File: config.mk
export PLATFORM = ihp-sg13g2
export DESIGN_NAME = key_sync_debounce
export DESIGN_NICKNAME = d
export VERILOG_FILES = /design/src/rtl/user_seq_builder_pkg.sv /design/src/rtl/user_seq_builder_key_sync_debounce.sv
export SDC_FILE = /design/constraint.sdc
export NUM_CORES = 1
export LEC_CHECK = 0
export ABC_AREA = 1
export BUFFER_PORTS_ARGS = -buffer_cell sg13g2_buf_2
export CAP_MARGIN = 25
export CORE_AREA = 25 25 88 91
export CTS_CLUSTER_SIZE = 5
export DETAILED_ROUTE_END_ITERATION = 10
export DIE_AREA = 0 0 113 116
export MAX_ROUTING_LAYER = Metal4
export SYNTH_ARGS = -nofsm -noshare
export SYNTH_HDL_FRONTEND = slang
export SYNTH_SLANG_ARGS = --single-unit
File: constraint.sdc
create_clock -name clk -period 0.8 [get_ports clk]
set_clock_uncertainty 0.2 [all_clocks]
set_input_delay 0.2 -clock clk [delete_from_list [all_inputs] [get_ports clk]]
set_output_delay 0.2 -clock clk [all_outputs]
set_load 0.03 [all_outputs]
File: src/rtl/user_seq_builder_pkg.sv
// rtl/user_seq_builder_pkg.sv - shared widths, FSM encoding and button codes for user_seq_builder
package user_seq_builder_pkg;

    localparam int N_KEYS  = 4;
    localparam int MAX_ENT = 16;
    localparam int SEQ_W   = N_KEYS * MAX_ENT;
    localparam int CNT_W   = 5;

    localparam logic [1:0] ST_IDLE         = 2'b00;
    localparam logic [1:0] ST_WAIT_PRESS   = 2'b01;
    localparam logic [1:0] ST_WAIT_RELEASE = 2'b10;
    localparam logic [1:0] ST_DONE         = 2'b11;

    typedef logic [N_KEYS-1:0] key_t;

    localparam key_t KEY0 = 4'b0001;
    localparam key_t KEY1 = 4'b0010;
    localparam key_t KEY2 = 4'b0100;
    localparam key_t KEY3 = 4'b1000;

    function automatic logic is_valid_key(input key_t k);
        return (k == KEY0) || (k == KEY1) || (k == KEY2) || (k == KEY3);
    endfunction

endpackage

File: src/rtl/user_seq_builder_key_sync_debounce.sv
// rtl/user_seq_builder_key_sync_debounce.sv - 2-flop button synchronizer; stability counter under USER_SEQ_DEBOUNCE_EN
module key_sync_debounce
    import user_seq_builder_pkg::*;
#(
    parameter int W = N_KEYS
`ifdef USER_SEQ_DEBOUNCE_EN
    ,
    parameter int DEB_CYCLES = 50000
`endif
) (
    input  logic         clk,
    input  logic         R,
    input  logic [W-1:0] key_in,
    output logic [W-1:0] ks
);

    logic [W-1:0] s1_q, s1_d;
    logic [W-1:0] s2_q, s2_d;

    always_comb begin
        s1_d = key_in;
        s2_d = s1_q;
    end

    always_ff @(posedge clk or posedge R) begin
        if (R) begin
            s1_q <= '0;
            s2_q <= '0;
        end else begin
            s1_q <= s1_d;
            s2_q <= s2_d;
        end
    end

`ifdef USER_SEQ_DEBOUNCE_EN
    localparam int DCW = $clog2(DEB_CYCLES + 1);

    logic [DCW-1:0] deb_cnt_q, deb_cnt_d;
    logic [W-1:0]   cand_q, cand_d;
    logic [W-1:0]   ks_q, ks_d;

    // cand_q trails the synchronized value; any difference restarts the stability count
    always_comb begin
        cand_d    = s2_q;
        deb_cnt_d = deb_cnt_q;
        ks_d      = ks_q;
        if (s2_q != cand_q) begin
            deb_cnt_d = '0;
        end else if (deb_cnt_q != DCW'(DEB_CYCLES)) begin
            deb_cnt_d = deb_cnt_q + 1'b1;
        end
        if (deb_cnt_q == DCW'(DEB_CYCLES)) begin
            ks_d = cand_q;
        end
    end

    always_ff @(posedge clk or posedge R) begin
        if (R) begin
            deb_cnt_q <= '0;
            cand_q    <= '0;
            ks_q      <= '0;
        end else begin
            deb_cnt_q <= deb_cnt_d;
            cand_q    <= cand_d;
            ks_q      <= ks_d;
        end
    end

    assign ks = ks_q;
`else
    assign ks = s2_q;
`endif

endmodule

==> results of run 1 <==
per-stage QoR:
stage	util (%)	setup slack (ns)	setup TNS, ns	cell area (um^2)
after floorplan	-	0.169	0	399
after global placement	12.0	0.105	0	481
after global routing	15.8	-0.0633	-0.235	633
after CTS	15.7	-0.0338	-0.128	631
final	15.8	-0.0264	-0.0872	633
after detailed placement	12.0	0.101	0	481
logic make-up after synthesis:
| family | after synthesis |
|---|---|
| buffers and inverters | 1 |
| flip-flops | 8 |
path summary, 6_finish.rpt:
path                                   startpoint                end  slack, ns  cells after the start
worst max-delay path              ks[0]$_DFF_PP0_              ks[0]      -0.03                      1
worst min-delay path            s1_q[2]$_DFF_PP0_    ks[2]$_DFF_PP0_     -0.005                      0
worst max register to register  s1_q[3]$_DFF_PP0_    ks[3]$_DFF_PP0_       0.32                      0
worst min register to register  s1_q[2]$_DFF_PP0_    ks[2]$_DFF_PP0_     -0.005                      0
max in group asynchronous                       R  s1_q[2]$_DFF_PP0_       0.26                      2
min in group asynchronous                       R    ks[3]$_DFF_PP0_       0.12                      2
timing repair:
action                                  4_1_cts  5_1_grt
endpoints found under the setup margin        4        4
resized for setup                             8        1
pin swaps                                     0        0
hold buffers                                  4        0
endpoints found under the hold margin         8        0
per-layer routing:
| layer | wire, um | part of all wire [%] | vias up | global-route usage [%] |
|---|---|---|---|---|
| Metal5 | 0 | 0 | - | - |
| Metal3 | 485 | 73 | 0 | 2.52 |
| Metal2 | 176 | 27 | 50 | 1.13 |
| Metal1 | - | - | 66 | - |
| Metal4 | 0 | 0 | 0 | 0 |
layout by cell type, fill, tap and decap left out:
cell	instances
inv_2	1
dlygate4sd3_1	4
buf_2	8
dfrbpq_1	7
buf_8	4
dfrbpq_2	1
power by group through the flow:
stage / clock, mW / combinational (mW) / sequential, mW
global route: 0.178 / 0.0586 / 0.551
global placement: 0 / 0.0310 / 0.553
finish: 0.148 / 0.0548 / 0.551
CTS: 0.152 / 0.0561 / 0.550
floorplan: 0 / 0.00411 / 0.563
detailed placement: 0 / 0.0313 / 0.553
state kept, by name, summed over array words and instances (netlist names):
signal,flops
ks,4
s1_q,4
cell type report:
type                  count  area (um^2)  share of cell area, %
Inverter                  1         7.26                   1.15
Timing Repair Buffer     13          205                   32.4
Clock buffer              3         27.2                   4.30
Sequential cell           8          394                   62.2
==> out/qor.yml, run 1 <==
global_route:
  grt_pass1_vias: 138
  antenna_found_initial: 0
  grt.overflow.total: 0
  grt.total_usage_pct: 1.32
  grt_max_degree: 9
  grt_pass1_wl_um: 979
timing:
  post-route-period-util_pct: 103
  fmax_mhz: 1210
  grt_setup_unrepaired: "yes"
  drv_fanout: 0
  slew_headroom_pct: 96.1
  setup_viol: 4
  maxSlewViolCount: 0
  hold_violations: 4
  holdWs_ns: -0.00474
  fin_ws_ns: -0.0264
  worstMarginPinSlew_ns: 0.0984
  post-route-min-period_ns: 0.826
place:
  gp_congestion: 0.632
  io_buffers: 9
  dp_cells: 18
pwr:
  ir_drop_uv: 5400
  pwr-share-seq_pct: 73.1
  netSwitchingFraction_pct: 13.0
  p_int_uw: 656
  p_leak_nw: 215
  netSwitchingPower_uw: 98.0
  powerDensity_nw_per_um2: 1190
  power_frac_comb_pct: 7.3
  clkPwrFrac_pct: 19.7
  p_total_uw: 754
logic_synthesis:
  synth-compound-area-share_pct: 0
  synth_cell_types: 2
  synth_common_cells: "dfrbpq_1 (8), inv_2 (1)"
  synth-xor-area-share_pct: 0
  yosysWarnings: 1
  synth_top_cells_by_area: "dfrbpq_1 (98%), inv_2 (1.8%)"
  synth_top_area_cell: "dfrbpq_1"
  synth-simple-area-share_pct: 0
  synthMuxAreaShare_pct: 0
  ys_ff_latch: 8
  ys.flop_type: "dfrbpq_1"
  syn_avg_cell_area_um2: 44.4
  synth_comb_area_leader: "buffers and inverters"
  yosysMostFrequentCell: "dfrbpq_1"
  yosysSeqAreaShare_pct: 98.2
  synthCells: 9
  synthesis.nets: 15
  yosysTopAreaCellShare_pct: 98.2
  synth_area_um2: 399
detailed_routing:
  drt-vias-per-instance: 4.64
  wl_per_cell_um: 26.4
  drt_iter0_drc: 3
  num_vias: 116
  dr.pass1.iters: 2
  antenna_left: 0
  drc: 0
  wl_um: 661
clock_tree:
  cts_tree: "done"
  numClockSinks: 8
  cts_buffers: 3
  path_clk_slew_ns: 0.04
  cts-root-buf: "buf_2"
  clk_path_buf_depth: 2
  insertion_delay_ns: 0.15
  cts_max_level: 1
  post-cts-setup-buffers: 0
critical_path:
  crit_buf_inv: 1
  path_class: "register to primary output"
  end_kind: "primary output"
  crit_fanout: 1
  start_kind: "register"
  crit_chain: "buf_8"
  slowest_delay_ns: 0.19
  path_delay_family: "flip-flops"
  cp_data_arrival_time_ns: 0.43
  cpMaxStageDelayCell: "dfrbpq_1"
  required_ns: 0.40
floorplanning:
  std_cell_rows: 17
  core_um2: 4010
  die_h_um: 116
  start_util_pct: 9.95
  die_area_um2: 13100
  well_tap_count: 0
  die_w_um: 113
  io_pins: 10
status:
  status: "complete, but fails checks"
  violations: "negative hold slack, negative setup slack"
min_path:
  min_path_type: "register to register"
layout:
  drive_gt1_share_pct: 56.0
  finalNetCount: 33
  fin_cells: 25
  multiInputCombCellCount: 0
  multi_input_area_um2: 0
  diodes: 0
  fillers: 296
  syn2layout_area_growth_pct: 58.6
run:
  maxCapViolCount: 0
No activity file was read; power rests on OpenSTA's default activity.
==> inputs of run 2 (changes only) <==
--- a/config.mk
+++ b/config.mk
@@ -13,6 +13,7 @@
 export DETAILED_ROUTE_END_ITERATION = 10
 export DIE_AREA = 0 0 113 116
 export MAX_ROUTING_LAYER = Metal4
+export SETUP_SLACK_MARGIN = 0.02
 export SYNTH_ARGS = -nofsm -noshare
 export SYNTH_HDL_FRONTEND = slang
 export SYNTH_SLANG_ARGS = --single-unit
==> run 2 against run 1 <==
The run still ends with negative hold slack, negative setup slack unresolved; clock-buffer cell count did not move; clock power about the same; first-iteration DRC count did not move; power unchanged; maximum frequency unchanged; utilization stayed put; final cell count unchanged; combinational power hardly changed; hold slack stayed put; highest routed layer unchanged.
==> out/qor.yml, run 2 (synthesized netlist as in run 1, its figures left out) <==
status:
  status: "complete, but fails checks"
  violations: "negative hold slack, negative setup slack"
clock_tree:
  cts_buffers: 3  # unchanged
  cts_max_level: 1  # unchanged
  clk_path_buf_depth: 2  # unchanged
  cts-root-buf: "buf_2"
  numClockSinks: 8  # unchanged
  insertion_delay_ns: 0.15  # about the same
  path_clk_slew_ns: 0.04  # about the same
  cts_tree: "done"
floorplanning:
  io_pins: 10  # unchanged
  die_area_um2: 13100  # unchanged
  start_util_pct: 9.95  # unchanged
  std_cell_rows: 17  # unchanged
  core_um2: 4010  # unchanged
  well_tap_count: 0  # unchanged
  die_w_um: 113  # unchanged
  die_h_um: 116  # unchanged
detailed_routing:
  drt-vias-per-instance: 4.64  # unchanged
  wl_metal4_um: 0  # unchanged
  num_vias: 116  # unchanged
  antenna_left: 0  # unchanged
  dr.pass1.iters: 2  # unchanged
  wl_per_cell_um: 26.4  # unchanged
  wl_um: 661  # unchanged
  metal2_length_um: 176  # unchanged
  routed-wl-metal3_um: 485  # unchanged
  drt_iter0_drc: 3  # unchanged
  drc: 0  # unchanged
layout:
  diodes: 0  # unchanged
  regArea_um2: 394  # unchanged
  multi_input_area_um2: 0  # unchanged
  layout_commonest_cell: "buf_2"
  finalNetCount: 33  # unchanged
  multiInputCombCellCount: 0  # unchanged
  syn2layout_area_growth_pct: 58.6  # unchanged
  fin_area_um2: 633  # unchanged
  final_cell_mix: "buf_2 (8), dfrbpq_1 (7), dlygate4sd3_1 (4), buf_8 (4)"
  drive_gt1_share_pct: 56.0  # unchanged
  fillers: 296  # unchanged
critical_path:
  crit_buf_inv: 1  # unchanged
  path_class: "register to primary output"
  cpMaxStageDelayCell: "dfrbpq_1"
  path_delay_family: "flip-flops"
  end_kind: "primary output"
  crit_chain: "buf_8"
  startpoint: "ks[0]$_DFF_PP0_"
  slowest_delay_ns: 0.19  # about the same
  start_kind: "register"
  r2r_start: "s1_q[3]$_DFF_PP0_"
  required_ns: 0.40  # about the same
  crit_fanout: 1  # unchanged
  cp_data_arrival_time_ns: 0.43  # about the same
timing:
  fmax_mhz: 1210  # unchanged
  hold_violations: 4  # unchanged
  fin_ws_ns: -0.0264  # unchanged
  slew_headroom_pct: 96.1  # unchanged
  post-route-min-period_ns: 0.826  # unchanged
  drv_fanout: 0  # unchanged
  setup_viol: 4  # unchanged
  holdWs_ns: -0.00474  # unchanged
  maxSlewViolCount: 0  # unchanged
  grt_setup_unrepaired: "yes"
  worstMarginPinSlew_ns: 0.0984  # unchanged
  post-route-period-util_pct: 103  # unchanged
place:
  gp_congestion: 0.632  # unchanged
  placed_area_um2: 481  # unchanged
  io_buffers: 9  # unchanged
  pre_cts_ws_ns: 0.101  # unchanged
min_path:
  min_path_type: "register to register"
  hold_start: "s1_q[2]$_DFF_PP0_"
pwr:
  power_frac_comb_pct: 7.3  # about the same
  clkPwrFrac_pct: 19.7  # about the same
  p_leak_nw: 215  # unchanged
  p_int_uw: 656  # unchanged
  ir_drop_uv: 5400  # unchanged
  powerDensity_nw_per_um2: 1190  # unchanged
  netSwitchingFraction_pct: 13.0  # unchanged
  netSwitchingPower_uw: 98.0  # unchanged
  pwr-share-seq_pct: 73.1  # about the same
global_route:
  antenna_found_initial: 0  # unchanged
  grt_max_degree: 9  # unchanged
  grt_pass1_vias: 131  # -5.1%
  grt_pass1_wl_um: 943  # -3.7%
  grt.overflow.total: 0  # unchanged
  grt.total_usage_pct: 1.32  # unchanged
run:
  maxCapViolCount: 0  # unchanged
run 2: cell counts in the layout (fill, tap and decap cells not counted):
Identical to the previous run, type by type.
run 2: through the flow:
step	utilization (%)	cells	setup TNS [ns]	power, mW
after floorplan	-	9	0	0.567
after global placement	12.0	18	0	0.584
after detailed placement	12.0	18	0	0.584
after CTS	14.1	21	-0.128	0.746
after global routing	15.8	25	-0.235	0.788
final	15.8	25	-0.0872	0.754
run 2: cell type report:
cell class	count	area share (%)
timing repair buffer	13	32.4
clock buffer	3	4.30
sequential	8	62.2
inverter	1	1.15
run 2: worst paths after layout:
| check | end | slack (ns) | cells after the start |
|---|---|---|---|
| setup reg to reg | ks[3]$_DFF_PP0_ | 0.32 | 0 |
| hold reg to reg | ks[2]$_DFF_PP0_ | -0.005 | 0 |
| setup / recovery | ks[0] | -0.03 | 1 |
| hold / removal | ks[2]$_DFF_PP0_ | -0.005 | 0 |
| min in group asynchronous | ks[3]$_DFF_PP0_ | 0.12 | 2 |
| max in group asynchronous | s1_q[2]$_DFF_PP0_ | 0.26 | 2 |
run 2: power groups by stage:
| stage | logic [mW] | clock network (mW) | registers, mW |
|---|---|---|---|
| 2_1_floorplan | 0.00411 | 0 | 0.563 |
| 5_1_grt | 0.0586 | 0.178 | 0.551 |
| 3_3_place_gp | 0.0310 | 0 | 0.553 |
| 4_1_cts | 0.0444 | 0.152 | 0.550 |
| 6_report | 0.0548 | 0.148 | 0.551 |
| 3_5_place_dp | 0.0313 | 0 | 0.553 |
run 2: routing by layer:
metal,GRT usage (%),share of wire (%),vias up
Metal4,0,0,0
Metal1,-,-,66
Metal2,0.985,27,50
Metal3,2.63,73,0
Metal5,-,0,-
run 2: repair_timing:
action	4_1_cts	5_1_grt
pin swaps	0	0
setup buffers	0	0
resized for setup	8	1
hold endpoints to repair	8	4
setup endpoints to repair	4	4
==> inputs of run 3 (changes only) <==
--- a/config.mk
+++ b/config.mk
@@ -13,6 +13,7 @@
 export DETAILED_ROUTE_END_ITERATION = 10
 export DIE_AREA = 0 0 113 116
 export MAX_ROUTING_LAYER = Metal4
+export PLACE_DENSITY = 0.34
 export SETUP_SLACK_MARGIN = 0.02
 export SYNTH_ARGS = -nofsm -noshare
 export SYNTH_HDL_FRONTEND = slang
==> run 3 against run 2 <==
The flow still finishes with violations (negative hold slack, negative setup slack); first-iteration DRC count fell by 100%; power fell by 1.4%; sequential cell count did not move; setup slack improved by 0.011 ns; wire length fell by 7.7%; via count fell by 9.5%; highest routed layer unchanged.
==> out/qor.yml, run 3 (synthesized netlist as in run 1, its figures left out) <==
status:
  status: "complete, but fails checks"
  violations: "negative hold slack, negative setup slack"
global_route:
  grt_max_degree: 9  # unchanged
  antenna_found_initial: 0  # unchanged
  grt_pass1_wl_um: 871  # -7.6%
  grt.overflow.total: 0  # unchanged
  grt.total_usage_pct: 1.10  # -0.22 points
  grt_pass1_vias: 139  # +6.1%
detailed_routing:
  antenna_left: 0  # unchanged
  num_vias: 105  # -9.5%
  wl_um: 610  # -7.7%
  dr.pass1.iters: 1  # -1
  wl_per_cell_um: 27.7  # +4.9%
  drt-vias-per-instance: 4.77  # +2.9%
  drc: 0  # unchanged
  drt_iter0_drc: 0  # -3
clock_tree:
  clk_path_buf_depth: 2  # unchanged
  cts-root-buf: "buf_2"
  cts_tree: "done"
  post-cts-setup-buffers: 0  # unchanged
  cts_buffers: 3  # unchanged
  numClockSinks: 8  # unchanged
  cts_max_level: 1  # unchanged
  path_clk_slew_ns: 0.04  # about the same
  insertion_delay_ns: 0.14  # about the same
critical_path:
  crit_buf_inv: 1  # unchanged
  path_class: "register to primary output"
  crit_fanout: 1  # unchanged
  cpMaxStageDelayCell: "dfrbpq_1"
  start_kind: "register"
  required_ns: 0.40  # about the same
  reg2regPathDepth: 0  # unchanged
  end_kind: "primary output"
  path_delay_family: "flip-flops"
  r2r_slack_ns: 0.32  # about the same
  r2r_start: "s1_q[3]$_DFF_PP0_"
  slowest_delay_ns: 0.19  # about the same
  startpoint: "ks[2]$_DFF_PP0_"
  crit_chain: "buf_8"
  cp_data_arrival_time_ns: 0.42  # about the same
  reg2reg_to: "ks[3]$_DFF_PP0_"
min_path:
  hold_start: "key_in[1]"
  min_path_type: "input port to register"
  hold_depth: 1  # +1
  holdPathEnd: "s1_q[1]$_DFF_PP0_"
timing:
  fin_ws_ns: -0.0153  # +0.0111 ns
  drv_fanout: 0  # unchanged
  grt_setup_unrepaired: "yes"
  holdWs_ns: -0.0588  # -0.0541 ns
  fin_setup_tns_ns: -0.0514  # +0.0358 ns
  post-route-period-util_pct: 102  # -1.4 points
  fmax_mhz: 1230  # +1.4%
  worstMarginPinSlew_ns: 0.0989  # +0.000511 ns
  maxSlewViolCount: 0  # unchanged
  hold_violations: 7  # +3
  post-route-min-period_ns: 0.815  # -0.0111 ns
  setup_viol: 4  # unchanged
  slew_headroom_pct: 96.1  # about the same
layout:
  post-route-util_pct: 14.7  # -1.1 points
  layout_commonest_cell: "buf_2"
  fin_area_um2: 588  # -7.2%
  syn2layout_area_growth_pct: 47.3
  multiInputCombCellCount: 0  # unchanged
  diodes: 0  # unchanged
  multi_input_area_um2: 0  # unchanged
  finalNetCount: 30  # -9.1%
  final_cell_mix: "buf_2 (8), dfrbpq_1 (5), buf_8 (4)"
  drive_gt1_share_pct: 72.7  # +17 points
  fin_cells: 22  # -12%
place:
  gp_congestion: 0.606  # -4.1%
  placed_area_um2: 481  # unchanged
  io_buffers: 9  # unchanged
  dp_cells: 18  # unchanged
run:
  maxCapViolCount: 0  # unchanged
pwr:
  ir_drop_uv: 9830  # +82%
  clkPwrFrac_pct: 19.3  # -0.4 points
  powerDensity_nw_per_um2: 1260  # +6.2%
  netSwitchingFraction_pct: 12.4  # -0.56 points
  pwr-share-seq_pct: 74.5  # +1.4 points
  p_leak_nw: 218  # +1.2%
  netSwitchingPower_uw: 92.4  # -5.7%
  power_frac_comb_pct: 6.2  # -1.1 points
  p_int_uw: 651  # -0.80%
floorplanning:
  start_util_pct: 9.95  # unchanged
  die_w_um: 113  # unchanged
  io_pins: 10  # unchanged
  die_h_um: 116  # unchanged
  core_um2: 4010  # unchanged
  well_tap_count: 0  # unchanged
  std_cell_rows: 17  # unchanged
  die_area_um2: 13100  # unchanged
[run 3: cell count changes in the layout (fill, tap and decap cells not counted)]
cell / change
dfrbpq_2: +2
dfrbpq_1: -2
dlygate4sd3_1: -3
[run 3: worst max-delay path by stage]
stage | to | slack [ns] | cells past startpoint
CTS | ks[1] | -0.03 | 1
finish | ks[2] | -0.02 | 1
floorplan | ks[0] | 0.17 | 0
detailed placement | ks[1]$_DFF_PP0_ | 0.10 | 2
global route | ks[2] | -0.05 | 1
global placement | ks[1]$_DFF_PP0_ | 0.11 | 2
[run 3: routing by layer]
layer	vias up	track usage (%)	wire, um
Metal1	60	-	-
Metal2	45	1.30	158
Metal3	0	1.82	452
Metal4	0	0	0
Metal5	-	-	0
[run 3: what timing repair did]
action	4_1_cts	5_1_grt
hold endpoints to repair	8	4
pin swaps	0	0
gates resized for setup	9	2
gates cloned	0	0
setup endpoints to repair	4	4
[run 3: area by class of cell]
| class | count | area (um^2) |
|---|---|---|
| fillers | 294 | 3420 |
| clock buffers | 3 | 27.2 |
| repair buffers | 10 | 156 |
| inverters | 1 | 7.26 |
| flip-flops and latches | 8 | 397 |
[run 3: per-stage QoR]
| stage | power, mW | setup slack [ns] |
|---|---|---|
| after floorplan | 0.567 | 0.169 |
| after global placement | 0.584 | 0.107 |
| after detailed placement | 0.585 | 0.101 |
| after CTS | 0.745 | -0.0329 |
| after global routing | 0.771 | -0.0513 |
| final | 0.743 | -0.0153 |
[run 3: power groups by stage]
stage	logic, mW	clock network [mW]	registers (mW)
after global routing	0.0490	0.168	0.554
after detailed placement	0.0312	0	0.553
final	0.0462	0.143	0.554
after CTS	0.0443	0.149	0.551
after global placement	0.0305	0	0.553
after floorplan	0.00411	0	0.563
